### config.mk
export PLATFORM = ihp-sg13g2
export DESIGN_NAME = prog_timer
export DESIGN_NICKNAME = d
export VERILOG_FILES = /design/src/rtl/timer_pkg.sv /design/src/rtl/timer_prescaler.sv /design/src/rtl/prog_timer.sv
export SDC_FILE = /design/constraint.sdc
export NUM_CORES = 1
export LEC_CHECK = 0
export BUFFER_PORTS_ARGS = -buffer_cell sg13g2_buf_2
export CELL_PAD_IN_SITES_DETAIL_PLACEMENT = 1
export CELL_PAD_IN_SITES_GLOBAL_PLACEMENT = 1
export CORE_MARGIN = 24
export CORE_UTILIZATION = 47
export DETAILED_ROUTE_END_ITERATION = 10
export PLACE_DENSITY = 0.9
export SLEW_MARGIN = 20
export SYNTH_ARGS = -nofsm -noshare
export SYNTH_HDL_FRONTEND = slang
export SYNTH_HIERARCHICAL = 1
export SYNTH_SLANG_ARGS = --single-unit
### constraint.sdc
create_clock -name clk -period 2.6 [get_ports clk]
set_input_delay 0.52 -clock clk [delete_from_list [all_inputs] [get_ports clk]]
set_output_delay 0.52 -clock clk [all_outputs]
set_load 0.05 [all_outputs]
### src/rtl/timer_pkg.sv
// Shared encodings for the programmable timer: FSM states and the dir/mode input codes.
package timer_pkg;

    typedef enum logic [1:0] {
        ST_IDLE    = 2'd0,
        ST_RUN     = 2'd1,
        ST_EXPIRED = 2'd2
    } state_t;

    localparam logic DIR_UP       = 1'b0;
    localparam logic DIR_DOWN     = 1'b1;
    localparam logic MODE_ONESHOT = 1'b0;
    localparam logic MODE_RELOAD  = 1'b1;

endpackage

### src/rtl/timer_prescaler.sv
// Tick divider: while run is high, raises tick once every prescale+1 cycles; the phase is held while run is low.
module timer_prescaler #(
    parameter int PS_W = 4
) (
    input  logic            clk,
    input  logic            clr,
    input  logic            run,
    input  logic            sync_clr,
    input  logic [PS_W-1:0] prescale,
    output logic            tick
);

    logic [PS_W-1:0] cnt;

    // A compare of >= lets a prescale lowered below the current phase take effect on the next cycle.
    assign tick = run && (cnt >= prescale);

    // NOTE: sequential state uses non-blocking assignments so every flop samples pre-edge values.
    always_ff @(posedge clk or posedge clr) begin
        if (clr) begin
            cnt <= '0;
        end else if (sync_clr) begin
            cnt <= '0;
        end else if (run) begin
            cnt <= tick ? '0 : cnt + PS_W'(1);
        end
    end

endmodule

### src/rtl/prog_timer.sv
// Programmable up/down timer with prescaler, one-shot or auto-reload expiry, and a registered done pulse.
module prog_timer
    import timer_pkg::*;
#(
    parameter int WIDTH = 8,
    parameter int PS_W  = 4
) (
    input  logic             clk,
    input  logic             clr,
    input  logic             en,
    input  logic             load,
    input  logic [WIDTH-1:0] load_val,
    input  logic             dir,
    input  logic             mode,
    input  logic [PS_W-1:0]  prescale,
    output logic [WIDTH-1:0] count,
    output logic             tc,
    output logic             done,
    output logic             running
);

    state_t           state;
    state_t           state_next;
    logic [WIDTH-1:0] reload;
    logic [WIDTH-1:0] terminal;
    logic             run;
    logic             tick;

    assign terminal = (dir == DIR_DOWN) ? '0 : '1;
    assign tc       = (count == terminal);

    // Gating with en both ignores a coincident tick and freezes the prescaler phase on pause.
    assign run = (state == ST_RUN) && en;

    timer_prescaler #(
        .PS_W(PS_W)
    ) u_prescaler (
        .clk     (clk),
        .clr     (clr),
        .run     (run),
        .sync_clr(load),
        .prescale(prescale),
        .tick    (tick)
    );

    always_ff @(posedge clk or posedge clr) begin
        if (clr) begin
            state <= ST_IDLE;
        end else begin
            state <= state_next;
        end
    end

    // NOTE: state_next gets a default before the case so no latch is inferred.
    always_comb begin
        state_next = state;
        if (load) begin
            state_next = ST_IDLE;
        end else begin
            case (state)
                ST_IDLE: begin
                    if (en) state_next = ST_RUN;
                end
                ST_RUN: begin
                    if (!en) begin
                        state_next = ST_IDLE;
                    end else if (tick && tc && (mode == MODE_ONESHOT)) begin
                        state_next = ST_EXPIRED;
                    end
                end
                ST_EXPIRED: state_next = ST_EXPIRED;
                default:    state_next = ST_IDLE;
            endcase
        end
    end

    always_comb begin
        running = (state == ST_RUN);
    end

    always_ff @(posedge clk or posedge clr) begin
        if (clr) begin
            count  <= '0;
            reload <= '0;
            done   <= 1'b0;
        end else begin
            done <= 1'b0;
            if (load) begin
                count  <= load_val;
                reload <= load_val;
            end else if (tick) begin
                if (!tc) begin
                    count <= (dir == DIR_DOWN) ? count - WIDTH'(1) : count + WIDTH'(1);
                end else begin
                    // One-shot holds count at terminal; the FSM moves to EXPIRED.
                    done <= 1'b1;
                    if (mode == MODE_RELOAD) count <= reload;
                end
            end
        end
    end

endmodule

==> flow_summary_export.csv, run 1 <==
group,metric,value,unit
critical_path,cpMostUsedCell,"buf_2",
cts,h-tree-depth,2,
critical_path,crit_type,"in2out",
final_layout,post-route-util,0.568,
grt,grt_max_degree,9,
routing,dr_wl_metal4,237,um
yosys,synth_flop_cell,"dfrbpq_1",
yosys,synth-seq-cells,23,
die,die_h,124,um
critical_path,critPathRequiredTime,2.08,ns
sta,worstMarginPinSlew,0.488,ns
sta,skew,0.00264,ns
cts,clk_transition_reported_paths,0.04,ns
sta,rsz0062_at_grt,"false",
critical_path,worstPathMaxFanout,7,
critical_path,end_kind,"primary output",
worst_hold_path,min_path_type,"reg2reg",
grt,grt_usage,0.0585,
sta,max_slew_margin,0.806,
yosys,syn_avg_cell_area,14.9,um^2
yosys,synth_area,0.00275,mm^2
grt,antenna_found_initial,0,
critical_path,cp_slowest_cell,"a22oi_1",
sta,max_freq,0.480,GHz
final_layout,drive_gt1_frac,0.175,
critical_path,max_stage_delay,0.35,ns
grt,grt_first_pass_wirelength,10300,um
place,dp_hpwl,5110,um
place,gp_congestion,0.506,
die,die_width,124,um
final_layout,area_delta_synth_final,13.3,%
routing,vias,1484,
routing,wl_per_cell,28.8,um
routing,route.metal3.wl,2740,um
critical_path,arrival,1.56,ns
cts,clock_sinks,23,
yosys,ys_types,30,
yosys,seq_area_frac_synth,0.410,
sta,drv_slew,0,
die,die_area,0.0155,mm^2
routing,finalWirelength,6410,um
routing,metal2_length,3440,um
die,taps,0,
routing,drt_iter0_drc,92,
routing,antenna_left,0,
run_status,status,"complete, no violations",
sta,hold_ws,0.304,ns
routing,via_per_inst,6.65,
cts,post-cts-setup-buffers,0,
final_layout,fin_nets,242,
place,dpl_worst_slack,0.500,ns
sta,drv_fanout,0,
sta,timing.setup.tns,0,ns
yosys,synth_cells,184,
sta,setup_viol,0,
yosys,syn_nets,202,
critical_path,cp_cell_sequence,"buf_2, nor2b_2, nand4_1, a22oi_1, buf_2",
cts,clk_latency,0.19,ns
final_layout,antenna_cells,0,
power_and_ir_drop,irDropWorstVdd,1840,uV
cts,numCtsBuffers,5,
sta,layout_setup_ws,0.518,ns
power_and_ir_drop,cellLeakagePower,135,nW
power_and_ir_drop,p_per_area,256,mW/mm^2
yosys,synth_warnings,4,
cts,cts_tree,"done",
sta,final.min_clock_period,2.08,ns
die,io_pins,29,
die,fp.coreArea,0.00548,mm^2
die,initial_utilization,0.501,
sta,finalHoldViolCount,0,
flow_run,drv_cap,0,
place,io_buffers,28,
cts,cts_buffer_depth,2,
power_and_ir_drop,total_power,797,uW
critical_path,cp-start-kind,"input pin",
grt,grt-ovfl-total,0,
sta,post-route-period-util,0.801,
cts,postCtsHoldBufs,0,
routing,firstDrtPassIters,4,
routing,drc,0,
grt,grt_pass1_vias,1553,
die,rows,19,
cts,cts_resized,0,
cts,clock-root-buffer,"buf_4",
## report_power, final
part	switching (mW)	internal [mW]
logic	0.0735	0.0522
registers	0.0183	0.500
clock network	0.0804	0.0721
total	0.172	0.624
## cell families after synthesis
family                    synth area share
muxes                               0.0733
xor gates and xnor gates            0.0423
buffers and inverters               0.0515
AOI/OAI and AO/OA                    0.150
DFF                                  0.410
and+or+nand+nor                      0.273
## synth_stat cells (3+ instances only)
master | n | area, um^2
nand2_1 | 14 | 102
and3_1 | 8 | 102
a21oi_1 | 8 | 72.6
nor2b_1 | 5 | 45.4
dfrbpq_1 | 23 | 1130
a221oi_1 | 6 | 87.1
xnor2_1 | 7 | 102
nor2_1 | 10 | 72.6
buf_1 | 4 | 29.0
nand2b_1 | 7 | 63.5
nand4_1 | 6 | 65.3
nand3_1 | 7 | 63.5
o21ai_1 | 20 | 181
mux2_1 | 10 | 181
a22oi_1 | 3 | 32.5
inv_1 | 19 | 103
a21o_1 | 3 | 38.1
nor2b_2 | 3 | 38.1
and2_1 | 5 | 45.4
nand3b_1 | 4 | 50.8
## layer usage
layer / track usage / share of wire
Metal2: 0.158 / 0.54
Metal3: 0.0848 / 0.43
Metal4: 0 / 0.037
Metal5: 0 / 0
## worst max-delay path: cells and delay by family
family                 cells  cell delay (ns)
AO/OA/AOI/OAI              1             0.35
buffers and inverters      2             0.34
AND/OR/NAND/NOR            2             0.36
## registers in the layout (all words and copies together), names as in the netlist
register and cells:
count 8, reload 8, u_prescaler/cnt 4, state 2
done 1
## layout make-up
type                       count  area, um^2
sequential                    23        1130
timing repair buffer          38         327
clock inverter                 1        5.44
inverter                      19         103
clock buffer                   5        72.6
multi-input combinational    137        1480
fill                         407        2370
## stage by stage
step / std cells / instance area (um^2)
floorplan: 184 / 2750
detailed placement: 217 / 3040
CTS: 223 / 3110
finish: 223 / 3110
global placement: 217 / 3040
global route: 223 / 3110
## final timing paths
path                                  startpoint                             end  slack, ns  cells after the start
setup reg to reg            count[2]$_DFFE_PP0P_            count[3]$_DFFE_PP0P_       0.80                      7
min in group asynchronous                    clr  u_prescaler/cnt[1]$_DFFE_PP0P_       0.60                      2
hold reg to reg            reload[4]$_DFFE_PP0P_           reload[4]$_DFFE_PP0P_       0.30                      2
setup / recovery                             dir                              tc       0.52                      5
max in group asynchronous                    clr           reload[0]$_DFFE_PP0P_       1.59                      3
hold / removal             reload[4]$_DFFE_PP0P_           reload[4]$_DFFE_PP0P_       0.30                      2
## cells in the final DEF (no fill, tap or decap), drive strengths merged, types with 2 or more instances in the layout
cell type and instances:
dfrbpq 23, and2 6, mux2 11, nand2b 7, a221oi 6, nand3 7
a21o 3, nor2 11, nand3b 4, xnor2 7, o21ai 20, a21oi 8
inv 20, nand4 6, nor2b 8, and4 2, buf 43, nand2 14
or2 2, a22oi 3, and3 8
Power figures use the tool's default switching activity.
==> run 2, diff against run 1 <==
Settings changed: CORE_UTILIZATION 47 to 44, PLACE_DENSITY 0.9 to 0.85.
Clock period 2.6 ns to 2.05 ns, I/O delays scaled along.
==> run 2 against run 1 <==
Effect of this change:
- combinational power up 27%
- register-to-register slack got worse by 0.39 ns
- highest routed layer unchanged
- core utilization shrank 4.3 points
==> flow_summary_export.csv, run 2 (synthesis results as in run 1) <==
group,metric,value,unit
critical_path,r2r_cells,8,
final_layout,post-route-util,0.525,
sta,post-route-period-util,0.818,
grt,grt_pass1_vias,1559,
final_layout,area_delta_synth_final,13.7,%
critical_path,worstPathMaxFanout,8,
critical_path,cp_cell_sequence,"buf_2, nor2b_1, and2_1, and2_1, a221oi_1, inv_1, buf_1, nor2_1, a221oi_1, o21ai_1, and2_1",
cts,clock-root-buffer,"buf_4",
die,die_h,127,um
routing,dr_wl_metal4,178,um
critical_path,crit_buf_inv,3,
place,io_buffers,28,
routing,firstDrtPassIters,4,
sta,final.min_clock_period,1.68,ns
grt,antenna_found_initial,0,
final_layout,reg.largest.list,"count x8, reload x8, u_prescaler/cnt x4",
grt,grt-ovfl-total,0,
final_layout,antenna_cells,0,
cts,clock_sinks,23,
sta,drv_slew,0,
power_and_ir_drop,total_power,1.01,mW
power_and_ir_drop,cellLeakagePower,167,nW
sta,finalHoldViolCount,0,
cts,postCtsHoldBufs,0,
place,gp_congestion,0.502,
final_layout,final_cell_mix,"buf_2, dfrbpq_1, inv_1, o21ai_1, nand2_1",
critical_path,crit_start,"en",
cts,numCtsBuffers,5,
sta,worstMarginPinSlew,0.408,ns
place,dp_hpwl,5100,um
run_status,status,"complete, no violations",
final_layout,layout_commonest_cell,"buf_2",
die,taps,0,
critical_path,critPathRequiredTime,2.14,ns
critical_path,r2r_setup_slack,0.41,ns
critical_path,max_stage_delay,0.25,ns
critical_path,cpMostUsedCell,"and2_1",
power_and_ir_drop,p_per_area,325,mW/mm^2
routing,wl_per_cell,28.5,um
critical_path,regToRegEndpoint,"count[7]$_DFFE_PP0P_",
routing,finalWirelength,6390,um
cts,clk_transition_reported_paths,0.05,ns
sta,timing.setup.tns,0,ns
critical_path,arrival,1.76,ns
die,die_area,0.0161,mm^2
critical_path,crit_family,"simple AND/OR/NAND/NOR gates",
power_and_ir_drop,irDropWorstVdd,3720,uV
worst_hold_path,min_path_type,"reg2reg",
cts,post-cts-setup-buffers,0,
routing,drt_iter0_drc,101,
sta,rsz0062_at_grt,"false",
sta,drv_fanout,0,
critical_path,cp-start-kind,"input pin",
flow_run,drv_cap,0,
final_layout,fin_nets,243,
sta,max_slew_margin,0.837,
critical_path,crit_type,"in2reg",
die,initial_utilization,0.462,
routing,route.metal3.wl,2580,um
grt,grt_max_degree,9,
routing,via_per_inst,6.38,
sta,setup_viol,0,
critical_path,r2r_start,"count[2]$_DFFE_PP0P_",
routing,metal2_length,3630,um
cts,h-tree-depth,2,
critical_path,cp_slowest_cell,"a221oi_1",
routing,drc,0,
sta,layout_setup_ws,0.374,ns
cts,cts_tree,"done",
critical_path,crit_end,"count[5]$_DFFE_PP0P_",
die,io_pins,29,
grt,grt_first_pass_wirelength,10400,um
final_layout,drive_gt1_frac,0.179,
routing,vias,1428,
cts,cts_resized,0,
routing,antenna_left,0,
die,die_width,127,um
critical_path,cp_num_cells,11,
die,rows,20,
grt,grt_usage,0.0572,
cts,clk_latency,0.20,ns
cts,cts_buffer_depth,2,
critical_path,end_kind,"register",
place,dpl_worst_slack,0.189,ns
sta,max_freq,0.597,GHz
die,fp.coreArea,0.00595,mm^2
sta,skew,0.00720,ns
==> run 2: final cells by class <==
cell class | count | area (um^2)
Inverter | 19 | 103
Clock inverter | 1 | 5.44
Fill cell | 433 | 2830
Multi-Input combinational cell | 137 | 1480
Timing Repair Buffer | 39 | 336
Sequential cell | 23 | 1130
Clock buffer | 5 | 72.6
==> run 2: metrics by stage <==
| step | hold slack (ns) | instances | area (um^2) |
|---|---|---|---|
| after floorplan | 0.269 | 184 | 2750 |
| after global placement | 0.283 | 218 | 3040 |
| after detailed placement | 0.285 | 218 | 3040 |
| after CTS | 0.299 | 224 | 3120 |
| after global routing | 0.323 | 224 | 3120 |
| final | 0.295 | 224 | 3120 |
==> run 2: where the power goes <==
part / internal (mW) / total [mW] / switching (mW)
logic: 0.0663 / 0.160 / 0.0934
clock network: 0.0916 / 0.197 / 0.105
registers: 0.634 / 0.657 / 0.0235
total: 0.792 / 1.01 / 0.222
==> run 2: worst reg2reg max path, stage delays in order (launching register included) <==
cell	delay [ns]
dfrbpq_1	0.24
nor2b_2	0.18
nand4_1	0.22
a22oi_1	0.22
buf_2	0.18
buf_1	0.16
nand4_1	0.15
nand3b_1	0.08
mux2_1	0.09
==> run 2: how the worst min path moves through the flow <==
stage,from,end,slack [ns],cells after the start
floorplan,reload[2]$_DFFE_PP0P_,reload[2]$_DFFE_PP0P_,0.27,2
global placement,reload[4]$_DFFE_PP0P_,reload[4]$_DFFE_PP0P_,0.28,2
detailed placement,reload[5]$_DFFE_PP0P_,reload[5]$_DFFE_PP0P_,0.29,2
CTS,reload[5]$_DFFE_PP0P_,reload[5]$_DFFE_PP0P_,0.30,2
global route,reload[5]$_DFFE_PP0P_,reload[5]$_DFFE_PP0P_,0.32,2
finish,reload[4]$_DFFE_PP0P_,reload[4]$_DFFE_PP0P_,0.29,2
==> run 2: routing by layer <==
metal   vias to the layer above  GRT usage  share of wire
Metal2                      652      0.151           0.57
Metal3                       32     0.0844           0.40
Metal4                        0    0.00146          0.028
Metal1                      744          -              -
Metal5                        -          0              0
==> run 3, diff against run 2 <==
Clock period 2.05 ns to 1.63 ns, I/O delays scaled along.
==> run 3 against run 2 <==
Effect of this change:
- clock skew hardly changed
- worst setup slack got worse by 0.31 ns
- worst hold slack gained 0.0043 ns
- routed wire length increased by 6.5%
- clock power is 27% higher
- sequential share of layout area decreased by 1.2 points
- register-to-register slack worse by 0.25 ns
- global-route usage up 0.051 points
- clock-buffer cell count unchanged
- sequential power increased by 26%
- critical path type is now reg2out
==> flow_summary_export.csv, run 3 (synthesis results as in run 1) <==
group,metric,value,unit
run_status,status,"complete, no violations",
final_layout,area_delta_synth_final,17.8,%
sta,drv_slew,0,
worst_hold_path,min_path_type,"reg2reg",
cts,cts_tree,"done",
critical_path,arrival,1.24,ns
critical_path,crit_start,"count[2]$_DFFE_PP0P_",
routing,drc,0,
critical_path,cpMostUsedCell,"buf_4",
sta,worstMarginPinSlew,0.253,ns
grt,grt_pass1_vias,1567,
critical_path,cp_num_cells,5,
critical_path,worstPathMaxFanout,8,
critical_path,r2r_setup_slack,0.16,ns
cts,clock-root-buffer,"buf_4",
place,gp_congestion,0.510,
sta,setup_viol,0,
critical_path,crit_type,"reg2out",
critical_path,crit_buf_inv,2,
power_and_ir_drop,total_power,1.29,mW
sta,layout_setup_ws,0.0673,ns
die,fp.coreArea,0.00595,mm^2
routing,wl_per_cell,28.8,um
sta,finalHoldViolCount,0,
routing,antenna_left,0,
grt,antenna_found_initial,0,
grt,grt-ovfl-total,0,
critical_path,crit_family,"simple AND/OR/NAND/NOR gates",
final_layout,antenna_cells,0,
final_layout,layout_commonest_cell,"buf_2",
sta,skew,0.00716,ns
sta,post-route-period-util,0.959,
critical_path,r2r_cells,8,
cts,cts_buffer_depth,2,
cts,numCtsBuffers,5,
final_layout,drive_gt1_frac,0.186,
place,placedCellCount,225,
die,initial_utilization,0.462,
routing,finalWirelength,6800,um
critical_path,cp_slowest_cell,"dfrbpq_2",
place,dpl_worst_slack,-0.0515,ns
die,die_width,127,um
routing,dr_wl_metal4,436,um
final_layout,final_cell_mix,"buf_2, dfrbpq_1, buf_1, inv_1, o21ai_1",
cts,postCtsHoldBufs,0,
routing,metal2_length,3600,um
cts,clk_transition_reported_paths,0.05,ns
die,taps,0,
sta,final.min_clock_period,1.56,ns
cts,clock_sinks,23,
routing,route.metal3.wl,2750,um
die,rows,20,
sta,max_slew_margin,0.899,
place,io_buffers,28,
place,dp_hpwl,5150,um
critical_path,max_stage_delay,0.23,ns
grt,grt_usage,0.0577,
routing,vias,1568,
power_and_ir_drop,p_per_area,398,mW/mm^2
critical_path,r2r_start,"count[0]$_DFFE_PP0P_",
critical_path,end_kind,"primary output",
power_and_ir_drop,cellLeakagePower,156,nW
routing,via_per_inst,6.64,
flow_run,drv_cap,0,
critical_path,regToRegEndpoint,"count[7]$_DFFE_PP0P_",
cts,h-tree-depth,2,
grt,grt_first_pass_wirelength,10400,um
grt,grt_max_degree,9,
die,io_pins,29,
final_layout,reg.largest.list,"count x8, reload x8, u_prescaler/cnt x4",
routing,firstDrtPassIters,4,
cts,clk_latency,0.20,ns
critical_path,cp_cell_sequence,"nor2b_2, nand4_1, a22oi_1, buf_4, buf_4",
routing,drt_iter0_drc,197,
sta,drv_fanout,0,
critical_path,crit_end,"tc",
critical_path,cp-start-kind,"register",
power_and_ir_drop,irDropWorstVdd,4200,uV
sta,max_freq,0.640,GHz
final_layout,final-instance-count-excl-fill,236,
critical_path,critPathRequiredTime,1.30,ns
die,die_h,127,um
die,die_area,0.0161,mm^2
final_layout,fin_nets,255,
run 3: changes by cell type in the layout (fill, tap and decap cells not counted):
cell,before,now
buf_1,10,21
buf_4,5,7
dfrbpq_1,23,21
dfrbpq_2,0,2
buf_2,29,28
nor4_1,1,0
nor4_2,0,1
run 3: how the worst min path moves through the flow:
stage | slack (ns) | start | to | cells after the start
after floorplan | 0.27 | reload[2]$_DFFE_PP0P_ | reload[2]$_DFFE_PP0P_ | 2
after global placement | 0.28 | reload[2]$_DFFE_PP0P_ | reload[2]$_DFFE_PP0P_ | 2
after detailed placement | 0.29 | reload[5]$_DFFE_PP0P_ | reload[5]$_DFFE_PP0P_ | 2
after CTS | 0.30 | load_val[0] | count[0]$_DFFE_PP0P_ | 3
after global routing | 0.29 | load_val[0] | count[0]$_DFFE_PP0P_ | 3
final | 0.30 | reload[5]$_DFFE_PP0P_ | reload[5]$_DFFE_PP0P_ | 2
run 3: through the flow:
step / instance area, um^2 / util / hold slack [ns] / TNS, ns
5_1_grt: 3240 / 0.544 / 0.295 / -0.0176
2_1_floorplan: 2750 / - / 0.269 / 0
3_3_place_gp: 3100 / 0.520 / 0.282 / 0
4_1_cts: 3190 / 0.535 / 0.297 / 0
6_report: 3240 / 0.544 / 0.299 / 0
3_5_place_dp: 3100 / 0.520 / 0.293 / -0.138
run 3: worst register-to-register path, stage delays in order, from the launching register on:
cell	delay, ns
dfrbpq_1	0.22
and2_2	0.16
nand4_1	0.18
buf_1	0.12
a221oi_1	0.22
buf_1	0.19
o21ai_1	0.11
nand3b_1	0.06
mux2_1	0.09
run 3: where the power goes:
group          switching, mW  total [mW]  internal, mW
clock                  0.135       0.250         0.115
combinational          0.122       0.208        0.0861
sequential            0.0298       0.829         0.799
run 3: final cells by class:
| class | instances | area (um^2) |
|---|---|---|
| flip-flops and latches | 23 | 1130 |
| multi-input cells | 137 | 1490 |
| repair buffers | 51 | 435 |
| clock buffers | 5 | 72.6 |
| fillers | 444 | 2710 |
| inverters | 19 | 103 |
| clock inverters | 1 | 5.44 |
run 3: per-layer routing:
layer	global-route usage	share of wire
Metal3	0.0823	0.40
Metal2	0.158	0.53
Metal4	0	0.064
Metal5	0	0.0022
run 3: what timing repair did:
item                                    in CTS  in global routing
endpoints found under the setup margin       1                  1
gates resized for setup                      2                  3
setup buffers                                0                  5
pin swaps                                    0                  2
